===== config.mk =====
export PLATFORM = ihp-sg13g2
export DESIGN_NAME = cpu_sequencer
export DESIGN_NICKNAME = d
export VERILOG_FILES = /design/src/rtl/cpu_pkg.sv /design/src/rtl/cpu_sequencer_instr_decode.sv /design/src/rtl/cpu_sequencer.sv
export SDC_FILE = /design/constraint.sdc
export NUM_CORES = 1
export LEC_CHECK = 0
export ABC_AREA = 1
export BUFFER_PORTS_ARGS = -buffer_cell sg13g2_buf_2
export CORE_ASPECT_RATIO = 0.8
export CORE_UTILIZATION = 34
export DETAILED_ROUTE_END_ITERATION = 12
export PLACE_DENSITY = 0.55
export SLEW_MARGIN = 0
export SYNTH_ARGS = -nofsm -noshare
export SYNTH_HDL_FRONTEND = slang
export SYNTH_SLANG_ARGS = --single-unit
export TNS_END_PERCENT = 100

===== constraint.sdc =====
create_clock -name clk -period 1.1 [get_ports clk]
set_input_delay 0.055 -clock clk [delete_from_list [all_inputs] [get_ports clk]]
set_output_delay 0.055 -clock clk [all_outputs]
set_load 0.05 [all_outputs]

===== src/rtl/cpu_pkg.sv =====
`default_nettype none
// +----------------------------------------------------------------------+
// | cpu_pkg                                                              |
// | Shared opcodes, ALU encodings, field widths and FSM states.          |
// | Rev 1.0                                                              |
// +----------------------------------------------------------------------+
package cpu_pkg;

  localparam int OPC_W  = 4;
  localparam int DATA_W = 8;

  localparam logic [OPC_W-1:0] OP_NOP  = 4'h0;
  localparam logic [OPC_W-1:0] OP_LDI  = 4'h1;
  localparam logic [OPC_W-1:0] OP_ADD  = 4'h2;
  localparam logic [OPC_W-1:0] OP_SUB  = 4'h3;
  localparam logic [OPC_W-1:0] OP_AND  = 4'h4;
  localparam logic [OPC_W-1:0] OP_OR   = 4'h5;
  localparam logic [OPC_W-1:0] OP_XOR  = 4'h6;
  localparam logic [OPC_W-1:0] OP_JMP  = 4'h7;
  localparam logic [OPC_W-1:0] OP_JZ   = 4'h8;
  localparam logic [OPC_W-1:0] OP_OUT  = 4'h9;
  localparam logic [OPC_W-1:0] OP_HALT = 4'hF;

  typedef enum logic [2:0] {
    ALU_PASS = 3'd0,
    ALU_ADD  = 3'd1,
    ALU_SUB  = 3'd2,
    ALU_AND  = 3'd3,
    ALU_OR   = 3'd4,
    ALU_XOR  = 3'd5
  } alu_op_e;

  typedef enum logic [1:0] {
    FETCH   = 2'd0,
    DECODE  = 2'd1,
    EXECUTE = 2'd2,
    HALT    = 2'd3
  } state_e;

endpackage : cpu_pkg
`default_nettype wire


===== src/rtl/cpu_sequencer_instr_decode.sv =====
`default_nettype none
// +----------------------------------------------------------------------+
// | instr_decode                                                         |
// | Combinational opcode decoder; outputs are ungated control enables.  |
// | Rev 1.0                                                              |
// +----------------------------------------------------------------------+
module instr_decode
  import cpu_pkg::*;
(
  input  logic [OPC_W-1:0] opcode_i,
  output logic [2:0]       alu_op_o,
  output logic             acc_we_en_o,
  output logic             out_we_en_o,
  output logic             jmp_o,
  output logic             jz_o,
  output logic             halt_o,
  output logic             illegal_o
);

  always_comb begin
    alu_op_o    = ALU_PASS;
    acc_we_en_o = 1'b0;
    out_we_en_o = 1'b0;
    jmp_o       = 1'b0;
    jz_o        = 1'b0;
    halt_o      = 1'b0;
    illegal_o   = 1'b0;
    case (opcode_i)
      OP_NOP:  ;
      OP_LDI:  begin alu_op_o = ALU_PASS; acc_we_en_o = 1'b1; end
      OP_ADD:  begin alu_op_o = ALU_ADD;  acc_we_en_o = 1'b1; end
      OP_SUB:  begin alu_op_o = ALU_SUB;  acc_we_en_o = 1'b1; end
      OP_AND:  begin alu_op_o = ALU_AND;  acc_we_en_o = 1'b1; end
      OP_OR:   begin alu_op_o = ALU_OR;   acc_we_en_o = 1'b1; end
      OP_XOR:  begin alu_op_o = ALU_XOR;  acc_we_en_o = 1'b1; end
      OP_JMP:  jmp_o       = 1'b1;
      OP_JZ:   jz_o        = 1'b1;
      OP_OUT:  out_we_en_o = 1'b1;
      OP_HALT: halt_o      = 1'b1;
      // 0xA..0xE behave as NOP but are flagged
      default: illegal_o   = 1'b1;
    endcase
  end

endmodule : instr_decode
`default_nettype wire


===== src/rtl/cpu_sequencer.sv =====
`default_nettype none
// +----------------------------------------------------------------------+
// | cpu_sequencer                                                        |
// | Fetch/decode/execute control unit: owns pc, ir and datapath strobes.|
// | Rev 1.0                                                              |
// +----------------------------------------------------------------------+
module cpu_sequencer
  import cpu_pkg::*;
#(
  parameter int PC_WIDTH    = 8,
  parameter int INSTR_WIDTH = 12
) (
  input  logic                   clk,
  input  logic                   rst_n,
  output logic                   imem_req,
  output logic [PC_WIDTH-1:0]    imem_addr,
  input  logic                   imem_ack,
  input  logic [INSTR_WIDTH-1:0] imem_rdata,
  output logic [INSTR_WIDTH-1:0] ir,
  input  logic                   zero_flag,
  output logic [2:0]             alu_op,
  output logic                   acc_we,
  output logic                   out_we,
  output logic                   halted,
  output logic                   illegal
);

  state_e                 state_q, state_d;
  logic [PC_WIDTH-1:0]    pc_q, pc_d;
  logic [INSTR_WIDTH-1:0] ir_q, ir_d;
  logic                   illegal_q, illegal_d;

  logic [2:0]             w_dec_alu_op;
  logic                   w_dec_acc_we, w_dec_out_we;
  logic                   w_dec_jmp, w_dec_jz, w_dec_halt, w_dec_illegal;
  logic                   w_exec, w_fetch_ack, w_take_jump;
  logic [PC_WIDTH-1:0]    w_jump_target;

  instr_decode u_instr_decode (
    .opcode_i    (ir_q[INSTR_WIDTH-1 -: OPC_W]),
    .alu_op_o    (w_dec_alu_op),
    .acc_we_en_o (w_dec_acc_we),
    .out_we_en_o (w_dec_out_we),
    .jmp_o       (w_dec_jmp),
    .jz_o        (w_dec_jz),
    .halt_o      (w_dec_halt),
    .illegal_o   (w_dec_illegal)
  );

  assign w_exec        = (state_q == EXECUTE);
  assign w_fetch_ack   = imem_req & imem_ack;
  assign w_take_jump   = w_exec & (w_dec_jmp | (w_dec_jz & zero_flag));
  assign w_jump_target = PC_WIDTH'(ir_q[DATA_W-1:0]);

  // State register
  always_ff @(posedge clk or negedge rst_n) begin
    if (!rst_n) begin
      state_q <= FETCH;
    end else begin
      state_q <= state_d;
    end
  end

  // Next-state logic
  always_comb begin
    state_d = state_q;
    case (state_q)
      FETCH:   if (w_fetch_ack) state_d = DECODE;
      DECODE:  state_d = EXECUTE;
      EXECUTE: state_d = w_dec_halt ? HALT : FETCH;
      HALT:    state_d = HALT;
      default: state_d = FETCH;
    endcase
  end

  // pc / ir / sticky illegal; a jump overrides the increment done in FETCH
  always_comb begin
    pc_d      = pc_q;
    ir_d      = ir_q;
    illegal_d = illegal_q | (w_exec & w_dec_illegal);
    if (w_fetch_ack) begin
      ir_d = imem_rdata;
      pc_d = pc_q + 1'b1;
    end
    if (w_take_jump) begin
      pc_d = w_jump_target;
    end
  end

  always_ff @(posedge clk or negedge rst_n) begin
    if (!rst_n) begin
      pc_q      <= '0;
      ir_q      <= '0;
      illegal_q <= 1'b0;
    end else begin
      pc_q      <= pc_d;
      ir_q      <= ir_d;
      illegal_q <= illegal_d;
    end
  end

  // Output logic; request is masked by rst_n so reset drops it at once
  always_comb begin
    imem_req  = (state_q == FETCH) & rst_n;
    imem_addr = pc_q;
    ir        = ir_q;
    alu_op    = w_exec ? w_dec_alu_op : ALU_PASS;
    acc_we    = w_exec & w_dec_acc_we;
    out_we    = w_exec & w_dec_out_we;
    halted    = (state_q == HALT);
    illegal   = illegal_q | (w_exec & w_dec_illegal);
  end

endmodule : cpu_sequencer
`default_nettype wire


==> results.cfg, run 1 <==
[status]
status = completed

[critical_path]
crit_path_cell_trace = inv_1, buf_1, a21oi_1, and3_1, buf_2
crit-reg2reg-launch = state_q[0]$_DFFE_PN0P_
r2r_setup_slack_ps = 90
reg2reg_to = imem_addr[1]$_DFFE_PN0P_
start_kind = register
crit_required_ps = 1040
crit_path_end_kind = primary output
crit_arrival_ps = 960
crit_type = reg -> out
crit_start = ir[8]$_DFFE_PN0P_
crit_path_max_incr_delay_ps = 210
path_buf_inv = 3
critPathSlowestCell = dfrbpq_2
cp_max_fo = 4
path_delay_family = buffers and inverters
r2r_cells = 8

[floorplanning]
coreArea_um2 = 6010
dieHeight_um = 106
num_tap_cells = 0
initial_core_util_pct = 35.6
rows = 18
die_w_um = 124
ios = 44
dieArea_um2 = 13100

[synth]
synth_flop_cell = dfrbpq_1
synth_top_area_share_pct = 52.7
ys_types = 23
ys_top_cells_by_count = 23 x dfrbpq_1, 17 x inv_1, 17 x nand2_1, 17 x nor2_1
avgSynthCellArea_um2 = 15.7
netlist_instances = 136
yosysMostFrequentCell = dfrbpq_1
syn_area_um2 = 2140
synth-seq-cells = 23
synth_top_area_cell = dfrbpq_1
yosys_warnings = 1
yosys-top-cells-area = dfrbpq_1 53%, nand2_1 5.8%, nor2_1 5.8%
synth_seq_area_share_pct = 52.7
syn_nets = 152

[worst_hold_path]
whs_path_depth = 3
hold_path_end = ir[10]$_DFFE_PN0P_
hp-class = in -> reg
min_from = imem_rdata[10]

[global_routing]
grt_remaining_overflow = 0
grt_pass1_vias = 1155
grt_max_degree = 9
grt_pass1_wl_um = 7400
antenna_found_initial = 0
track_usage_pct = 5.12

[placement]
numPortBuffers = 43
dp_hpwl_um = 3730
place.gp.congestion = 0.508

[timing]
setup_tns_ps = 0
hold_viol_final = 0
slew_viol_final = 0
worstMarginPinSlew_ps = 225
setup_violations = 0
fin_crit_sh_pct = 92.6
max_freq_ghz = 0.982
drv_fanout = 0
rsz0062_at_grt = yes
min_period_ps = 1020
clock_skew_ps = 2.10
relSlewSlack_pct = 91.0

[detailed_routing]
drt_iter0_drc = 40
vias = 1072
routedLengthmetal2_um = 2570
drc_errors = 0
route.metal4.wl_um = 31
routed_wl_um = 4570
firstDrtPassIters = 4
wl_metal3_um = 1970
ant_nets = 0
wl_per_cell_um = 23.2
via_per_inst = 5.44

[clock_network]
cts_made_buffers = 5
clkTransAtPathRegs_ps = 40
root_buffer = buf_4
ctsHoldBuffers = 0
clock_latency_ps = 190
htreeDepth = 2
clock-sinks = 23
cts_buffer_depth = 2
cts_tree = done

[finish]
layout-drive-gt1-share_pct = 35.0
area_delta_synth_final_pct = 27.8
postLayoutCoreUtil_pct = 45.5
antenna_cells = 0
nets = 214

[pwr]
max-vdd-ir-drop_mv = 8.88
p_leak_nw = 214
power_density_nw_per_um2 = 1430

[job]
max_cap_viol_count = 0
per-stage QoR:
step	hold slack (ps)	power, mW	worst slack (ps)	cells	instance area (um^2)
2_1_floorplan	152	3.01	1.89	136	2140
3_3_place_gp	232	3.50	145	188	2600
3_5_place_dp	235	3.53	110	188	2600
4_1_cts	29.8	3.88	38.3	194	2670
5_1_grt	30.1	4.12	-7.84	197	2730
6_report	38.8	3.90	81.8	197	2730
registers in the layout, indices dropped and copies added (netlist names):
signal,flops
imem_addr,8
illegal_q,1
state_q,2
ir,12
per-layer routing:
layer	vias to the layer above	track usage (%)	share of wire [%]
Metal5	-	0	0
Metal4	0	0	0.68
Metal3	6	7.89	43
Metal2	484	13.5	56
Metal1	582	-	-
logic make-up after synthesis:
| group | after synthesis | synth area share [%] |
|---|---|---|
| AND/OR/NAND/NOR | 67 | 27.5 |
| flip-flops | 23 | 52.7 |
| AO/OA/AOI/OAI | 15 | 6.45 |
| XOR/XNOR | 2 | 1.36 |
| multiplexers | 6 | 5.09 |
| buffers and inverters | 23 | 6.88 |
layout by cell type, fill, tap and decap left out:
cell type	synthesis	final
o21ai_1	4	4
nor2b_2	1	1
mux2_1	6	6
nand3b_1	1	1
nor3_1	6	5
inv_4	1	1
nand2b_1	4	4
nand2_2	2	2
nor2_2	3	3
nand2_1	17	17
buf_8	0	1
dfrbpq_1	23	19
xnor2_1	2	2
buf_2	0	44
a22oi_1	1	1
nor2_1	17	17
and3_1	2	2
nand3_1	10	10
dfrbpq_2	0	4
inv_1	17	18
buf_4	1	7
a21oi_1	10	10
buf_1	1	10
inv_2	3	3
nor3_2	2	3
nand4_1	2	2
worst reg2reg max path, delay by kind of cell (launching register included):
| family | cells | stage delay (ps) |
|---|---|---|
| DFF | 1 | 210 |
| and+or+nand+nor | 4 | 390 |
| AOI/OAI and AO/OA | 1 | 80 |
| buffers and inverters | 3 | 200 |
power breakdown:
part	switching [mW]	total, mW	internal, mW
combinational	1.11	1.66	0.550
clock	0.180	0.351	0.170
sequential	0.223	1.88	1.66
total	1.52	3.90	2.38
layout make-up:
type | instances | area [um^2]
fill | 393 | 3280
clock inverter | 1 | 5.44
inverter | 21 | 125
sequential | 23 | 1130
timing repair buffer | 57 | 524
clock buffer | 5 | 72.6
multi-input combinational | 90 | 871
how the worst max path moves through the flow:
stage	end	slack [ps]	cells after the start
after detailed placement	ir[4]$_DFFE_PN0P_	110	7
after global placement	ir[0]$_DFFE_PN0P_	150	7
after floorplan	imem_addr[3]$_DFFE_PN0P_	2	6
after global routing	illegal	-8	6
after CTS	illegal	40	5
final	alu_op[2]	80	5
timing repair:
action,in CTS,in global routing
setup endpoints to repair,0,6
resized for setup,0,7
setup buffers,0,3
hold endpoints to repair,0,0
Power figures use the tool's default switching activity.
==> inputs of run 2 (changes only) <==
==> constraint.sdc (replaced) <==
create_clock -name clk -period 1.1 [get_ports clk]
set_input_delay 0.055 -clock clk [delete_from_list [all_inputs] [get_ports clk]]
set_output_delay 0.055 -clock clk [all_outputs]
set_load 0.005 [all_outputs]
==> results.cfg, run 2 (synthesized netlist as in run 1, its figures left out) <==
[status]
status = completed

[finish]
layout_common_cells = 43 x buf_2, 23 x dfrbpq_1, 18 x inv_1
largest_reg_flops = 12
nets = 210
postLayoutCoreUtil_pct = 44.3
area_delta_synth_final_pct = 24.6
antenna_cells = 0
seq_area_um2 = 1130
layout-drive-gt1-share_pct = 31.6
mostFrequentLayoutCell = buf_2
multiInputGateArea_um2 = 871
fillers = 387

[pwr]
max-vdd-ir-drop_mv = 7.58
p_leak_nw = 220
power_density_nw_per_um2 = 1200

[detailed_routing]
routed_wl_um = 4460
route.metal4.wl_um = 43
vias = 1037
routedLengthmetal2_um = 2610
ant_nets = 0
drc_errors = 0
wl_metal3_um = 1810
firstDrtPassIters = 4
wl_per_cell_um = 23.1
via_per_inst = 5.37
drt_iter0_drc = 80

[clock_network]
clkTransAtPathRegs_ps = 40
cts_tree = done
clock-sinks = 23
cts_buffer_depth = 2
ctsHoldBuffers = 0
cts_made_buffers = 5
htreeDepth = 2
root_buffer = buf_4
clock_latency_ps = 190

[timing]
slew_viol_final = 0
max_freq_ghz = 0.982
setup_tns_ps = 0
clock_skew_ps = 3.31
relSlewSlack_pct = 91.3
hold_ws_ps = 39.2
drv_fanout = 0
worstMarginPinSlew_ps = 217
setup_violations = 0
hold_viol_final = 0
rsz0062_at_grt = no
layout_setup_ws_ps = 81.8
fin_crit_sh_pct = 92.6
min_period_ps = 1020

[global_routing]
track_usage_pct = 4.83
grt_pass1_vias = 1109
grt_max_degree = 9
grt_remaining_overflow = 0
grt_pass1_wl_um = 7010
antenna_found_initial = 0

[floorplanning]
die_w_um = 124
dieHeight_um = 106
coreArea_um2 = 6010
rows = 18
dieArea_um2 = 13100
initial_core_util_pct = 35.6
ios = 44
num_tap_cells = 0

[critical_path]
cp_max_fo = 7
start_kind = register
critPathSlowestCell = dfrbpq_1
crit_path_max_incr_delay_ps = 230
r2r_cells = 7
crit_path_end_kind = register
path_delay_family = simple AND/OR/NAND/NOR gates
crit_required_ps = 1180
cp.depth = 7
crit_type = reg -> reg
crit_arrival_ps = 1100
crit_path_cell_trace = inv_4, nand3_1, nor3_2, nor2_2, buf_1, o21ai_1, nor2_1
path_buf_inv = 2

[job]
max_cap_viol_count = 0

[worst_hold_path]
hp-class = in -> reg
whs_path_depth = 3

[placement]
pre_cts_ws_ps = 97.9
numPortBuffers = 43
dp_hpwl_um = 3650
place.gp.congestion = 0.491
-- run 2: cell types whose count changed in the layout (fill, tap and decap cells not counted) --
cell	change
buf_4	-2
buf_2	-1
dfrbpq_2	-4
buf_8	-1
dfrbpq_1	+4
-- run 2: worst paths after layout --
check / from / endpoint / slack (ps)
max: state_q[0]$_DFFE_PN0P_ / imem_addr[1]$_DFFE_PN0P_ / 80
min in group asynchronous: rst_n / imem_addr[4]$_DFFE_PN0P_ / 50
min: imem_rdata[9] / ir[9]$_DFFE_PN0P_ / 40
max in group asynchronous: rst_n / imem_addr[5]$_DFFE_PN0P_ / 530
min reg2reg: illegal_q$_DFF_PN0_ / illegal_q$_DFF_PN0_ / 290
max reg2reg: state_q[0]$_DFFE_PN0P_ / imem_addr[1]$_DFFE_PN0P_ / 80
-- run 2: routing by layer --
layer / vias up / part of all wire [%] / track usage (%)
Metal1: 575 / - / -
Metal2: 444 / 58 / 12.9
Metal3: 18 / 41 / 7.30
Metal4: 0 / 0.96 / 0
Metal5: - / 0 / 0
-- run 2: metrics by stage --
step / instances / instance area (um^2) / power, mW
5_1_grt: 193 / 2660 / 3.41
3_5_place_dp: 185 / 2560 / 2.86
6_report: 193 / 2660 / 3.19
2_1_floorplan: 136 / 2140 / 2.37
4_1_cts: 191 / 2640 / 3.21
3_3_place_gp: 185 / 2560 / 2.84
-- run 2: cell type report --
cell class | instances | area share (%)
multi-input cells | 90 | 32.7
clock buffers | 5 | 2.72
repair buffers | 53 | 17.4
flip-flops and latches | 23 | 42.3
clock inverters | 1 | 0.204
inverters | 21 | 4.70
-- run 2: report_power, final --
group	switching, mW	internal, mW	total [mW]
combinational	0.474	0.498	0.973
clock	0.180	0.170	0.350
sequential	0.224	1.64	1.87
total	0.878	2.31	3.19
-- run 2: worst min-delay path, cell delays in order --
cell and delay, ps:
buf_2 50, nor2_1 30, a21oi_1 30
-- run 2: timing repair --
| action | 4_1_cts | 5_1_grt |
|---|---|---|
| setup buffers | 0 | 2 |
| gates resized for setup | 0 | 1 |
| setup endpoints to repair | 0 | 2 |
==> inputs of run 3 (changes only) <==
Clock period 1.1 ns to 1.3 ns, I/O delays scaled along.
==> results.cfg, run 3 (synthesized netlist as in run 1, its figures left out) <==
[worst_hold_path]
hp-class = in -> reg
min_from = imem_rdata[7]

[critical_path]
crit_path_cell_trace = inv_4, nand3_1, nor3_2, nor2_2, buf_1, nor2b_2, nor2_1, nand2_1, nand2_1
cp_max_fo = 8
crit_arrival_ps = 1130
cp.depth = 9
r2r_setup_slack_ps = 250
path_buf_inv = 2
crit_type = reg -> reg
crit_path_end_kind = register
crit_required_ps = 1380
r2r_cells = 9
crit_end = imem_addr[6]$_DFFE_PN0P_
path_delay_family = simple AND/OR/NAND/NOR gates
start_kind = register
crit_path_max_incr_delay_ps = 220
reg2reg_to = imem_addr[6]$_DFFE_PN0P_
cpMostUsedCell = nand2_1
critPathSlowestCell = dfrbpq_1
crit_start = state_q[0]$_DFFE_PN0P_
crit-reg2reg-launch = state_q[0]$_DFFE_PN0P_

[timing]
hold_ws_ps = 47.6
setup_tns_ps = 0
worstMarginPinSlew_ps = 239
clock_skew_ps = 0.873
rsz0062_at_grt = no
drv_fanout = 0
relSlewSlack_pct = 90.5
min_period_ps = 1050
setup_violations = 0
fin_crit_sh_pct = 80.7
slew_viol_final = 0
hold_viol_final = 0
max_freq_ghz = 0.953

[floorplanning]
dieHeight_um = 106
ios = 44
rows = 18
dieArea_um2 = 13100
num_tap_cells = 0
initial_core_util_pct = 35.6
die_w_um = 124
coreArea_um2 = 6010

[detailed_routing]
ant_nets = 0
firstDrtPassIters = 4
routed_wl_um = 4340
via_per_inst = 5.36
wl_per_cell_um = 22.8
drt_iter0_drc = 30
drc_errors = 0
vias = 1019

[clock_network]
cts_resized = 0
htreeDepth = 2
clock-sinks = 23
root_buffer = buf_4
cts_tree = done
cts_setup_buffers = 0
clkTransAtPathRegs_ps = 40
cts_buffer_depth = 2
ctsHoldBuffers = 0
clock_latency_ps = 190
cts_made_buffers = 5

[placement]
dp_hpwl_um = 3540
place.gp.congestion = 0.506
numPortBuffers = 43

[finish]
nets = 207
largest_reg_flops = 12
layout_common_cells = 43 x buf_2, 23 x dfrbpq_1, 18 x inv_1
layout-drive-gt1-share_pct = 31.6
antenna_cells = 0
area_delta_synth_final_pct = 23.3
postLayoutCoreUtil_pct = 43.8
mostFrequentLayoutCell = buf_2

[global_routing]
grt_pass1_wl_um = 6940
grt_remaining_overflow = 0
track_usage_pct = 4.87
metal4_usage_pct = 0
grt_busiest_layer = Metal2
grtUsagemetal3_pct = 7.46
grt_pass1_vias = 1075
grtUsagemetal2_pct = 12.8
grt_max_degree = 9
antenna_found_initial = 0

[pwr]
power_density_nw_per_um2 = 1010
p_leak_nw = 219
max-vdd-ir-drop_mv = 8.59

[job]
max_cap_viol_count = 0

[status]
status = completed
run 3: metal layers:
metal	routed length, um	up-vias
Metal3	1790	12
Metal1	-	568
Metal2	2490	439
Metal4	57	0
Metal5	0	-
run 3: layout make-up:
type,count,area [um^2]
flip-flops and latches,23,1130
repair buffers,50,441
fillers,390,3370
clock inverters,1,5.44
inverters,21,125
clock buffers,5,72.6
multi-input cells,90,864
run 3: metrics by stage:
stage,std cells,cell area (um^2),setup WS [ps],power (mW)
finish,190,2630,250,2.67
global placement,184,2560,303,2.40
CTS,190,2630,241,2.71
detailed placement,184,2560,254,2.41
floorplan,136,2140,440,2.00
global route,190,2630,113,2.86
run 3: worst min-delay path by stage:
| stage | endpoint | slack (ps) | cells past startpoint |
|---|---|---|---|
| detailed placement | ir[11]$_DFFE_PN0P_ | 240 | 3 |
| floorplan | illegal_q$_DFF_PN0_ | 160 | 0 |
| global route | ir[6]$_DFFE_PN0P_ | 40 | 3 |
| global placement | ir[11]$_DFFE_PN0P_ | 240 | 3 |
| finish | ir[7]$_DFFE_PN0P_ | 50 | 3 |
| CTS | ir[11]$_DFFE_PN0P_ | 40 | 3 |
run 3: worst register-to-register path: cells and delay by family (launching register included):
family | cells | stage delay (ps)
AND/OR/NAND/NOR | 7 | 570
flip-flops | 1 | 220
buffers and inverters | 2 | 150
run 3: report_power, final:
part	switching (mW)	internal (mW)
clock	0.153	0.144
sequential	0.178	1.39
combinational	0.388	0.414
total	0.719	1.95
